## config.mk

```make
export PLATFORM = ihp-sg13g2
export DESIGN_NAME = xcom_link_rx_ml
export DESIGN_NICKNAME = d
export VERILOG_FILES = /design/src/rtl/xcom_link_rx_ml.sv
export SDC_FILE = /design/constraint.sdc
export NUM_CORES = 1
export LEC_CHECK = 0
export BUFFER_PORTS_ARGS = -buffer_cell sg13g2_buf_2
export CAP_MARGIN = 10
export CORE_MARGIN = 20
export CORE_UTILIZATION = 40
export CTS_CLUSTER_DIAMETER = 80
export DETAILED_ROUTE_END_ITERATION = 10
export PLACE_DENSITY = 0.58
export SYNTH_ARGS = -nofsm -noshare
export SYNTH_HDL_FRONTEND = slang
export SYNTH_SLANG_ARGS = --single-unit
export TNS_END_PERCENT = 1
```

## constraint.sdc

```tcl
create_clock -name x_clk_i -period 1.7 [get_ports x_clk_i]
set_clock_uncertainty 0.15 [all_clocks]
set_input_delay 0.34 -clock x_clk_i [delete_from_list [all_inputs] [get_ports x_clk_i]]
set_output_delay 0.34 -clock x_clk_i [all_outputs]
set_load 0.02 [all_outputs]
```

## src/rtl/xcom_link_rx_ml.sv

```systemverilog
// xcom_link_rx_ml - multi-lane XCOM wire receiver.
// Deserialises toggle-clocked frames (NL lanes sharing one strobe), filters by
// destination ID and hands accepted frames to the consumer over req/ack.
// Ports:
//   x_clk_i, x_rst_ni         clock, synchronous active-low reset
//   xcom_id_i                 own node ID (0 in dst means broadcast)
//   rx_dt_i, rx_ck_i          async data lanes / strobe (one symbol per level change)
//   rx_req_o, rx_ack_i        frame handshake
//   rx_cmd_o, rx_dst_o        header nibbles of the held frame
//   rx_data_o                 right-aligned payload of the held frame
//   rx_err_o, rx_err_code_o   error pulse, last error (1 timeout, 2 overrun)
//   rx_frm_cnt_o              accepted-frame counter, wrapping
module xcom_link_rx_ml #(
  parameter int NL     = 1,
  parameter int TO_CYC = 31,
  parameter int CNT_W  = 16
) (
  input  logic             x_clk_i,
  input  logic             x_rst_ni,
  input  logic [3:0]       xcom_id_i,
  input  logic [NL-1:0]    rx_dt_i,
  input  logic             rx_ck_i,
  output logic             rx_req_o,
  input  logic             rx_ack_i,
  output logic [3:0]       rx_cmd_o,
  output logic [3:0]       rx_dst_o,
  output logic [31:0]      rx_data_o,
  output logic             rx_err_o,
  output logic [1:0]       rx_err_code_o,
  output logic [CNT_W-1:0] rx_frm_cnt_o
);
  localparam int HDR_SYM = 8 / NL;

  typedef enum logic [2:0] {IDLE, HEADER, DATA, CHECK, REQ, ACK} state_t;
  state_t state;

  logic          ck_s1, ck_s2, ck_s3;
  logic [NL-1:0] dt_s1, dt_s2, dt_s3;
  logic [7:0]    hdr;
  logic [31:0]   shf;
  logic [5:0]    sym_cnt;
  logic [7:0]    to_cnt;

  logic          tog;
  logic [7:0]    hdr_nxt;
  logic [31:0]   shf_nxt;
  logic [5:0]    dat_sym;
  logic          timeout;

  assign tog     = ck_s2 ^ ck_s3;
  assign hdr_nxt = {hdr[7-NL:0], dt_s3};
  assign shf_nxt = {shf[31-NL:0], dt_s3};
  // A tog in the timeout cycle wins, so the abort is qualified with !tog.
  assign timeout = !tog && (state == HEADER || state == DATA) &&
                   (to_cnt == 8'(TO_CYC - 1));

  // Payload symbol count, from the completed header held in hdr.
  always_comb begin
    dat_sym = '0;
    case (hdr[6:5])
      2'b01:   dat_sym = 6'(8 / NL);
      2'b10:   dat_sym = 6'(16 / NL);
      2'b11:   dat_sym = 6'(32 / NL);
      default: dat_sym = '0;
    endcase
  end

  always_ff @(posedge x_clk_i) begin
    if (!x_rst_ni) begin
      state         <= IDLE;
      ck_s1         <= 1'b0;
      ck_s2         <= 1'b0;
      ck_s3         <= 1'b0;
      dt_s1         <= '0;
      dt_s2         <= '0;
      dt_s3         <= '0;
      hdr           <= '0;
      shf           <= '0;
      sym_cnt       <= '0;
      to_cnt        <= '0;
      rx_req_o      <= 1'b0;
      rx_cmd_o      <= '0;
      rx_dst_o      <= '0;
      rx_data_o     <= '0;
      rx_err_o      <= 1'b0;
      rx_err_code_o <= '0;
      rx_frm_cnt_o  <= '0;
    end else begin
      ck_s1 <= rx_ck_i;
      ck_s2 <= ck_s1;
      ck_s3 <= ck_s2;
      dt_s1 <= rx_dt_i;
      dt_s2 <= dt_s1;
      dt_s3 <= dt_s2;
      rx_err_o <= 1'b0;

      if (tog || !(state == HEADER || state == DATA)) to_cnt <= '0;
      else                                           to_cnt <= to_cnt + 8'd1;

      case (state)
        IDLE: begin
          if (tog) begin
            hdr     <= hdr_nxt;
            sym_cnt <= 6'd1;
            state   <= HEADER;
          end else begin
            sym_cnt <= '0;
          end
        end
        HEADER: begin
          if (tog) begin
            hdr <= hdr_nxt;
            if (sym_cnt == 6'(HDR_SYM - 1)) begin
              sym_cnt <= '0;
              shf     <= '0;
              state   <= (|hdr_nxt[6:5]) ? DATA : CHECK;
            end else begin
              sym_cnt <= sym_cnt + 6'd1;
            end
          end else if (timeout) begin
            sym_cnt       <= '0;
            rx_err_o      <= 1'b1;
            rx_err_code_o <= 2'd1;
            state         <= IDLE;
          end
        end
        DATA: begin
          if (tog) begin
            shf <= shf_nxt;
            if (sym_cnt == dat_sym - 6'd1) begin
              sym_cnt <= '0;
              state   <= CHECK;
            end else begin
              sym_cnt <= sym_cnt + 6'd1;
            end
          end else if (timeout) begin
            sym_cnt       <= '0;
            rx_err_o      <= 1'b1;
            rx_err_code_o <= 2'd1;
            state         <= IDLE;
          end
        end
        CHECK: begin
          // Frames for other nodes are dropped silently.
          if (hdr[3:0] == 4'd0 || hdr[3:0] == xcom_id_i) begin
            rx_cmd_o     <= hdr[7:4];
            rx_dst_o     <= hdr[3:0];
            rx_data_o    <= shf;
            rx_frm_cnt_o <= rx_frm_cnt_o + CNT_W'(1);
            rx_req_o     <= 1'b1;
            state        <= REQ;
          end else begin
            state <= IDLE;
          end
        end
        REQ: begin
          if (rx_ack_i) begin
            rx_req_o <= 1'b0;
            state    <= ACK;
          end
        end
        ACK: begin
          if (!rx_ack_i) state <= IDLE;
        end
        default: state <= IDLE;
      endcase

      // Symbols arriving while a frame is being checked or held are lost.
      if (tog && (state inside {CHECK, REQ, ACK})) begin
        rx_err_o      <= 1'b1;
        rx_err_code_o <= 2'd2;
      end
    end
  end
endmodule

```

## ihp-sg13g2_excerpts/config.mk

```make
# Some lines of ihp-sg13g2/config.mk
# The design's config.mk overrides what is set with ?=.
export DONT_USE_CELLS += \
sg13g2_lgcp_1 \
sg13g2_sighold \
sg13g2_slgcp_1 \
sg13g2_dfrbp_2
export CORE_MARGIN ?= 17.5
export PLACE_DENSITY ?= 0.65
export MIN_ROUTING_LAYER    ?= Metal2
export MAX_ROUTING_LAYER    ?= Metal5
```

## ihp-sg13g2_excerpts/tech.lef

```lef
# Some lines of ihp-sg13g2/lef/sg13g2_tech.lef
LAYER Metal2
  TYPE ROUTING ;
  DIRECTION VERTICAL ;
  PITCH 0.48 ;
  WIDTH 0.20 ;
END Metal2
LAYER Metal3
  TYPE ROUTING ;
  DIRECTION HORIZONTAL ;
  PITCH 0.42 ;
  WIDTH 0.20 ;
END Metal3
LAYER Metal4
  TYPE ROUTING ;
  DIRECTION VERTICAL ;
  PITCH 0.48 ;
  WIDTH 0.20 ;
END Metal4
LAYER Metal5
  TYPE ROUTING ;
  DIRECTION HORIZONTAL ;
  PITCH 0.42 ;
  WIDTH 0.20 ;
END Metal5
# Some lines of ihp-sg13g2/lef/sg13g2_stdcell.lef
SITE CoreSite
  CLASS CORE ;
  SIZE 0.48 BY 3.78 ;
END CoreSite
```

## ihp-sg13g2_excerpts/setRC.tcl

```tcl
# Some lines of ihp-sg13g2/setRC.tcl
# Resistance in kohm and capacitance in pF, per um of wire. Final timing uses extracted values instead.
set_layer_rc -layer Metal2 -resistance 2.53519E-03 -capacitance 1.69121E-04
set_layer_rc -layer Metal3 -resistance 1.54329E-03 -capacitance 1.82832E-04
set_layer_rc -layer Metal4 -resistance 6.31424E-04 -capacitance 1.66454E-04
set_layer_rc -layer Metal5 -resistance 6.84051E-04 -capacitance 8.57431E-05
set_wire_rc -signal -resistance 2.07259E-03 -capacitance 1.73072E-04
set_wire_rc -clock -resistance 2.48603E-03 -capacitance 1.44812E-04
```

## ihp-sg13g2_excerpts/cells.lib

```liberty
/* Excerpt of the cell library that the flow read, with its values unchanged. It holds, for a
   selection of cell families, the type with the most total area after synthesis. Some cells of the
   worst setup path after layout are included. Delay tables are given for some arcs of that path,
   cut to the rows and columns near its slews and loads. Where several tables fit an arc's edges,
   the slowest sets its delay; tables that set no delay on this path are left out. Other cells,
   attributes and tables are omitted. */
/* ihp-sg13g2/lib/sg13g2_stdcell_typ_1p20V_25C.lib */
library (sg13g2_stdcell_typ_1p20V_25C) {
  delay_model : table_lookup;
  capacitive_load_unit (1,pf);
  leakage_power_unit : "1pW";
  time_unit : "1ns";
  voltage_unit : "1V";
  input_threshold_pct_fall : 50;
  input_threshold_pct_rise : 50;
  nom_temperature : 25;
  nom_voltage : 1.2;
  output_threshold_pct_fall : 50;
  output_threshold_pct_rise : 50;
  slew_lower_threshold_pct_fall : 20;
  slew_lower_threshold_pct_rise : 20;
  slew_upper_threshold_pct_fall : 80;
  slew_upper_threshold_pct_rise : 80;
  operating_conditions (sg13g2_stdcell_typ_1p20V_25C) {
    process : 1;
    temperature : 25;
    voltage : 1.2;
  }
  lu_table_template (TIMING_DELAY_7x7ds1) {
    variable_1 : input_net_transition;
    variable_2 : total_output_net_capacitance;
  }
  cell (sg13g2_a22oi_1) {
    area : 10.8486;
    cell_leakage_power : 138.865;
    pin (Y) {
      direction : "output";
      function : "!((A1*A2)+(B1*B2))";
      max_capacitance : 0.3;
    }
    pin (A1) {
      direction : "input";
      capacitance : 0.00310361;
      rise_capacitance : 0.00308057;
      fall_capacitance : 0.00312665;
    }
    pin (A2) {
      direction : "input";
      capacitance : 0.00309569;
      rise_capacitance : 0.00314706;
      fall_capacitance : 0.00304433;
    }
    pin (B1) {
      direction : "input";
      capacitance : 0.00303787;
      rise_capacitance : 0.00317505;
      fall_capacitance : 0.0029007;
    }
    pin (B2) {
      direction : "input";
      capacitance : 0.00301539;
      rise_capacitance : 0.00307879;
      fall_capacitance : 0.002952;
    }
  }
  cell (sg13g2_and2_1) {
    area : 9.072;
    cell_leakage_power : 137.61;
    pin (X) {
      direction : "output";
      function : "(A*B)";
      max_capacitance : 0.3;
      timing () {
        related_pin : "B";
        timing_sense : positive_unate;
        timing_type : combinational;
        cell_fall (TIMING_DELAY_7x7ds1) {
          index_1 ("0.0186, 0.0966");
          index_2 ("0.001, 0.0234");
          values ( \
            "0.0614448, 0.117965", \
            "0.0973659, 0.155017" \
          );
        }
      }
    }
    pin (A) {
      direction : "input";
      capacitance : 0.00254256;
      rise_capacitance : 0.00254437;
      fall_capacitance : 0.00254074;
    }
    pin (B) {
      direction : "input";
      capacitance : 0.00253612;
      rise_capacitance : 0.0025895;
      fall_capacitance : 0.00248274;
    }
  }
  cell (sg13g2_buf_1) {
    area : 7.2576;
    pin (X) {
      direction : "output";
      function : "A";
      max_capacitance : 0.3;
      timing () {
        related_pin : "A";
        timing_sense : positive_unate;
        timing_type : combinational;
        cell_rise (TIMING_DELAY_7x7ds1) {
          index_1 ("0.0186, 0.0966");
          index_2 ("0.001, 0.0234, 0.039, 0.0648");
          values ( \
            "0.0497009, 0.115315, 0.158891, 0.230819", \
            "0.0829743, 0.149228, 0.192875, 0.26469" \
          );
        }
      }
    }
    pin (A) {
      direction : "input";
      capacitance : 0.00226339;
      rise_capacitance : 0.00229273;
      fall_capacitance : 0.00223405;
    }
  }
  cell (sg13g2_dfrbpq_1) {
    area : 48.9888;
    cell_leakage_power : 510.516;
    pin (Q) {
      direction : "output";
      function : "IQ";
      max_capacitance : 0.3;
    }
    pin (CLK) {
      direction : "input";
      capacitance : 0.00276968;
      rise_capacitance : 0.00296935;
      fall_capacitance : 0.00253673;
    }
    pin (D) {
      direction : "input";
      capacitance : 0.00141962;
      rise_capacitance : 0.00140953;
      fall_capacitance : 0.00142972;
    }
    pin (RESET_B) {
      direction : "input";
      capacitance : 0.00508666;
      rise_capacitance : 0.00509659;
      fall_capacitance : 0.00507838;
    }
    ff (IQ,IQN) {
      clear : "RESET_B'";
      clocked_on : "CLK";
      next_state : "D";
    }
  }
  cell (sg13g2_mux2_1) {
    area : 18.144;
    cell_leakage_power : 246.339;
    pin (X) {
      direction : "output";
      function : "(!S*A0)+(S*A1)";
      max_capacitance : 0.3;
      timing () {
        related_pin : "S";
        timing_sense : negative_unate;
        timing_type : combinational;
        when : "(A0 * !A1)";
        cell_fall (TIMING_DELAY_7x7ds1) {
          index_1 ("0.0186, 0.0966, 0.174, 0.3294");
          index_2 ("0.001, 0.0234");
          values ( \
            "0.138607, 0.204684", \
            "0.171992, 0.237997", \
            "0.193266, 0.259153", \
            "0.223782, 0.289763" \
          );
        }
      }
    }
    pin (A0) {
      direction : "input";
      capacitance : 0.00278055;
      rise_capacitance : 0.00282301;
      fall_capacitance : 0.00273808;
    }
    pin (A1) {
      direction : "input";
      capacitance : 0.00288461;
      rise_capacitance : 0.0029269;
      fall_capacitance : 0.00284232;
    }
    pin (S) {
      direction : "input";
      capacitance : 0.00505031;
      rise_capacitance : 0.00509659;
      fall_capacitance : 0.00500403;
    }
  }
  cell (sg13g2_nor2_1) {
    area : 7.2576;
    cell_leakage_power : 82.9235;
    pin (Y) {
      direction : "output";
      function : "!(A+B)";
      max_capacitance : 0.3;
    }
    pin (A) {
      direction : "input";
      capacitance : 0.00304068;
      rise_capacitance : 0.00301218;
      fall_capacitance : 0.00306918;
    }
    pin (B) {
      direction : "input";
      capacitance : 0.00291906;
      rise_capacitance : 0.00299277;
      fall_capacitance : 0.00284534;
    }
  }
  cell (sg13g2_nor4_2) {
    area : 21.7728;
    pin (Y) {
      direction : "output";
      function : "!(A+B+C+D)";
      max_capacitance : 0.6;
      timing () {
        related_pin : "D";
        timing_sense : negative_unate;
        timing_type : combinational;
        cell_fall (TIMING_DELAY_7x7ds1) {
          index_1 ("0.0186, 0.0966, 0.174");
          index_2 ("0.001, 0.0468");
          values ( \
            "0.023581, 0.0761434", \
            "0.047281, 0.122949", \
            "0.0596324, 0.158041" \
          );
        }
      }
    }
    pin (A) {
      direction : "input";
      capacitance : 0.00575888;
      rise_capacitance : 0.00569235;
      fall_capacitance : 0.0058254;
    }
    pin (B) {
      direction : "input";
      capacitance : 0.00571716;
      rise_capacitance : 0.00569981;
      fall_capacitance : 0.0057345;
    }
    pin (C) {
      direction : "input";
      capacitance : 0.00567206;
      rise_capacitance : 0.00570015;
      fall_capacitance : 0.00564397;
    }
    pin (D) {
      direction : "input";
      capacitance : 0.00553397;
      rise_capacitance : 0.00571868;
      fall_capacitance : 0.00534926;
    }
  }
}
```

# Word level (Yosys, flattened, before mapping)

Cells that the tools add are included.

Add/subtract/negate cells: 4
Eq/ne operators: 22
Multiplexer cells: 34
Bitwise logic cells: 3
Reductions and logical operators: 28

Operators by type and width:

| cell                                                                | count |
|---|---|
| 32-bit 2-to-1 mux                                                   | 3 |
| 32-bit case mux with 2 select lines                                 | 1 |
| 6-bit case mux with 3 select lines                                  | 2 |
| 6-bit 2-to-1 mux                                                    | 5 |
| 3-bit 2-to-1 mux                                                    | 9 |
| 3-bit case mux with 6 select lines                                  | 1 |
| 16-bit by 1-bit adder with 16-bit output (second input constant)    | 1 |
| 2-bit != test (second input constant)                               | 6 |
| 2-bit OR reduction                                                  | 5 |
| 3-bit AND reduction                                                 | 3 |
| 8-bit by 1-bit adder with 8-bit output (second input constant)      | 1 |
| 8-bit by 5-bit == test with 1-bit output (second input constant)    | 1 |
| 1-bit 2-to-1 mux                                                    | 8 |
| 2-bit 2-to-1 mux                                                    | 4 |
| 2-bit nonzero test                                                  | 4 |
| 6-bit by 1-bit adder with 6-bit output (second input constant)      | 1 |
| 3-bit by 2-bit == test with 1-bit output (second input constant)    | 2 |
| 3-bit == test (second input constant)                               | 2 |
| 6-bit by 3-bit == test with 1-bit output (second input constant)    | 1 |
| 6-bit == test                                                       | 1 |
| 3-bit by 2-bit != test with 1-bit output (second input constant)    | 2 |
| 3-bit nonzero test                                                  | 2 |
| 6-bit by 1-bit subtractor with 6-bit output (second input constant) | 1 |
| 5-bit AND reduction                                                 | 1 |
| other kinds (15)                                                    | 24 |

Register bits after elaboration: 123
Bits of input ports: 9
Logic and storage cells: 110

# Logic depth before layout (Yosys ltp)

Depth in word-level cells: 8
Gate-level depth with buffers: 8
Mapped depth without buffers: 5

# Worst setup path after synthesis

Ideal clock, no wire load.

Path kind: input -> register
From: in xcom_id_i[2]
To: reg rx_frm_cnt_o[3]
Arrival: 1272 ps
Data required time: 1425 ps
Setup slack: 154 ps
Stages on the path: 7
Cell sequence: xor2_1 nor4_2 o21ai_1 buf_8 buf_16 or3_1 a21oi_2

Cells in the longest elaborated chain, start to end: 3

Ends and longest elaborated chain:

| what                                 | line | source |
|---|---|---|
| from (decl)                          | 20   | `input logic [3:0] xcom_id_i,` |
| 4-bit == test                        | 145  | `if (hdr[3:0] == 4'd0 \|\| hdr[3:0] == xcom_id_i) begin` |
| 1-bit logical OR                     | 145  |  |
| 2-bit AND reduction (no source line) | n/a  |  |
| to (signal assigned)                 | 149  | `rx_frm_cnt_o <= rx_frm_cnt_o + CNT_W'(1);` |
| to (decl)                            | 30   | `output logic [CNT_W-1:0] rx_frm_cnt_o` |

Every way passes these cells.
A chain may end at the register's enable or synchronous reset.

# Final worst setup path

From: reg hdr[0]
To: reg rx_cmd_o[3]

Cells in the longest elaborated chain, start to end: 3

Ends and longest elaborated chain:

| what                                               | line | source |
|---|---|---|
| from (decl)                                        | 39   | `logic [7:0] hdr;` |
| from (signal assigned)                             | 103  | `hdr <= hdr_nxt;` |
| from (signal assigned)                             | 112  | `hdr <= hdr_nxt;` |
| 4-bit == test or 4-bit logical NOT (tied branches) | 145  |  |
| 1-bit logical OR *                                 | 145  |  |
| 2-bit AND reduction (no source line) *             | n/a  |  |
| to (signal assigned)                               | 146  | `rx_cmd_o <= hdr[7:4];` |
| to (decl)                                          | 25   | `output logic [3:0] rx_cmd_o,` |

Every way passes the cells marked *; elsewhere a longest branch is shown, timed or not.

# Use of the excerpt's cells after synthesis

Instances and area:

| library cell                  | count | area of all instances (um^2) |
|---|---|---|
| dfrbpq_1                      | 123   | 6025.6 |
| mux2_1                        | 40    | 725.8 |
| nor2_1                        | 70    | 508.0 |
| and2_1                        | 49    | 444.5 |
| a22oi_1                       | 33    | 358.0 |
| buf_1                         | 27    | 196.0 |
| nor4_2                        | 1     | 21.8 |
| types not in the excerpt (28) | 215   | 2269.8 |
| all cells                     | 558   | 10549.5 |

# Cell delays on the worst setup path of the routed design

Extracted parasitics: loads include the wires, and delays are computed at the effective capacitance, not at the whole load.

Path kind: register -> register
Clock arrival at the launching flip-flop: 0.3774 ns

Arcs:

| library cell | timing arc | transitions  | wire delay to the input (ns) | input transition (ns) | load capacitance (pF) | arc delay (ns) |
|---|---|---|---|---|---|---|
| dfrbpq_1     | CLK to Q   | rise to rise | 0.0000                       | 0.0220                | 0.0331                | 0.2497 |
| xor2_1       | A to X     | rise to rise | 0.0010                       | 0.1397                | 0.0076                | 0.1620 |
| nor4_2       | D to Y     | rise to fall | 0.0001                       | 0.0958                | 0.0141                | 0.0684 |
| o21ai_1      | A2 to Y    | fall to rise | 0.0003                       | 0.0523                | 0.0171                | 0.1868 |
| buf_4        | A to X     | rise to rise | 0.0001                       | 0.1981                | 0.0352                | 0.1783 |
| buf_1        | A to X     | rise to rise | 0.0004                       | 0.0564                | 0.0348                | 0.1635 |
| mux2_1       | S to X     | rise to fall | 0.0004                       | 0.1475                | 0.0028                | 0.1913 |
| and2_1       | B to X     | fall to fall | 0.0000                       | 0.0348                | 0.0052                | 0.0794 |

Arrival: 1.6591 ns
Data required time: 1.8095 ns
Setup slack: 0.1504 ns

==> impl_metrics.yaml <==
global_route:
  use_metal2: 0.157
  grtUsagemetal3: 0.0995
  metal4_usage: 0
  grt_pass1_vias: 4594
  grt_max_degree: 17
  grt_usage: 0.0625
  antenna_found_initial: 0
  grt_pass1_wl_mm: 29.9
  gr-total-overflow: 0
  top_usage_layer: "Metal2"
cts:
  worstSkewPairLatency_ns: 0.38
  cts_max_level: 5
  cts_buffers: 49
  cts_sinks: 123
  cts_max_path_buffers: 3
  cts_tree: "built"
  path_clk_slew_ns: 0.02
  cts_root_buffer: "buf_8"
job:
  cap_violations: 0
place:
  dpl-instance-area_sq_mm: 0.0121
  placed_cells: 769
  gp_congestion: 0.542
  portBuffers: 68
  dp_hpwl_mm: 14.2
critical_path:
  timing.rr.start: "hdr[0]$_SDFFE_PN0P_"
  critPathKind: "reg -> reg"
  reg2reg_depth: 7
  worstPathMaxFanout: 7
  crit_start: "hdr[0]$_SDFFE_PN0P_"
  cp-end-kind: "flip-flop"
  critPathLaunchType: "flip-flop"
  critPathRequiredTime_ns: 1.81
  worstSetupEndpoint: "rx_cmd_o[3]$_SDFFE_PN0P_"
  arrival_ns: 1.66
  r2r-end: "rx_cmd_o[3]$_SDFFE_PN0P_"
  rrSetupSlack_ns: 0.15
pwr:
  leakagePower_nw: 835
  peakVddDrop_uv: 12200
  power.total_mw: 8.00
  power_density_mw_per_mm2: 587
outcome:
  status: "complete, but fails checks"
  violations: "fanout limit"
yosys:
  syn_area_sq_mm: 0.0106
  ys_ff_latch: 123
  synthTopCellsByArea: "dfrbpq_1 (57%), mux2_1 (6.9%), nor2_1 (4.8%)"
  syn_inst: 558
  synth_top_area_cell: "dfrbpq_1"
  syn_area_per_cell_sq_um: 18.9
  yosys.area.top_type_share: 0.571
  synth.distinct_cells: 35
  yosysSeqAreaShare: 0.571
  yosys_warnings: 1
cells_and_area:
  final_cell_mix: "dfrbpq_1 (123), tiehi (123), buf_2 (75)"
  area_growth_pct: 29.2
  drive_gt1_frac: 0.162
  n_antenna_cell: 0
  final_cell_area_sq_mm: 0.0136
  layoutNonFillerInstCount: 827
  nets: 833
sta:
  setup_tns_ns: 0
  timing_hold_violations_final: 0
  period_share: 0.912
  drv_fanout: 1
  worstMarginPinSlew_ns: 0.396
  setup_viol: 0
  maxSlewHeadroom: 0.842
  rsz0062_at_grt: "false"
  period_minus_slack_ns: 1.55
  fmax_mhz: 645
  slew_violations: 0
drt:
  finalWirelength_mm: 18.9
  drt-pass1-iter-count: 4
  wl_per_cell_um: 22.9
  drtAntennaViolNets: 0
  vias: 4408
  viasPerCell: 5.33
  drc_errors: 0
  drt-initial-drc-count: 180
die:
  dieWidth_um: 202
  die_h_um: 202
  core_sq_mm: 0.0258
  placementRows: 42
  initial_core_util: 0.410
  pin_count: 69
  die_area_sq_mm: 0.0410
  num_tap_cells: 0
hold_path:
  worstHoldPathType: "in -> reg"
-- sequential cells by signal, summed over array words and instances (netlist names), 4 cells and up --
name / cells
rx_data_o: 32
shf: 32
rx_frm_cnt_o: 16
hdr: 8
to_cnt: 8
sym_cnt: 6
rx_cmd_o: 4
rx_dst_o: 4
-- cell usage after synthesis --
master	instances
mux2_1	40
and2_1	49
tiehi	1
nor3_1	9
buf_4	3
nand3b_1	3
a21oi_1	27
and4_1	2
nor2b_1	3
a21oi_2	2
a21o_1	4
nand2_1	36
nor2_1	70
xor2_1	12
inv_1	14
nand2b_1	13
or2_1	4
and3_1	1
a22oi_1	33
xnor2_1	5
mux2_2	1
dfrbpq_1	123
buf_2	5
nor4_2	1
nor4_1	6
nor3_2	1
o21ai_1	24
nand3_1	14
buf_16	4
nand4_1	6
or3_1	4
buf_8	2
or4_1	5
buf_1	27
a221oi_1	4
-- cells by family (layout without fill, tap and decap cells) --
logic type	after synthesis	in the layout	share of synthesized area
XOR/XNOR	17	17	0.0234
buffers and inverters	55	202	0.0559
other	1	123	0.000688
multiplexers	41	41	0.0707
AND/OR/NAND/NOR	227	227	0.187
flip-flops	123	123	0.571
AO/OA/AOI/OAI	94	94	0.0909
-- worst min path at each step --
stage | start | endpoint | slack [ns] | depth (start not counted)
after CTS | x_rst_ni | state[1]$_SDFFE_PN0P_ | 0.04 | 3
after floorplan | ck_s1$_SDFF_PN0_ | ck_s2$_SDFF_PN0_ | 0.1 | 1
after global routing | x_rst_ni | state[1]$_SDFFE_PN0P_ | 0.01 | 3
final | x_rst_ni | state[1]$_SDFFE_PN0P_ | 0.04 | 3
after global placement | ck_s1$_SDFF_PN0_ | ck_s2$_SDFF_PN0_ | 0.10 | 1
after detailed placement | dt_s2$_SDFF_PN0_ | dt_s3$_SDFF_PN0_ | 0.10 | 1
-- repair_timing --
item,in CTS,in global routing
endpoints found under the setup margin,0,5
hold buffers,2,0
gates resized for setup,0,1
endpoints found under the hold margin,2,0
setup buffers,0,2
-- final cells by class --
type	instances	area, sq um
Inverter	14	76.2
Clock inverter	5	27.2
Sequential cell	123	6030
Tie cell	123	893
Multi-Input combinational cell	379	3930
Fill cell	1460	12100
Clock buffer	49	1500
Timing Repair Buffer	134	1180
-- metrics by stage --
step                      hold WS, ns   util  worst slack (ns)
after floorplan                0.0990      -             0.154
after global placement          0.101  0.468            0.0283
after detailed placement        0.102  0.468           0.00529
after CTS                      0.0352  0.529             0.101
after global routing          0.00955  0.529            0.0116
final                          0.0364  0.529             0.150
-- report_power, final --
group | total [mW] | switching (mW) | internal (mW)
registers | 3.94 | 0.00539 | 3.94
clock network | 3.91 | 1.12 | 2.79
logic | 0.145 | 0.101 | 0.0437
-- critical path: stages, from the launching register on --
cell and delay, ns:
dfrbpq_1 0.25, xor2_1 0.16, nor4_2 0.07, o21ai_1 0.19, buf_4 0.18, buf_1 0.16, mux2_1 0.19, and2_1 0.08
-- per-layer routing --
layer / vias up / wire length (um)
Metal5: - / 0
Metal1: 2434 / -
Metal4: 0 / 223
Metal3: 40 / 8460
Metal2: 1934 / 10300
No activity file was read; power rests on OpenSTA's default activity.
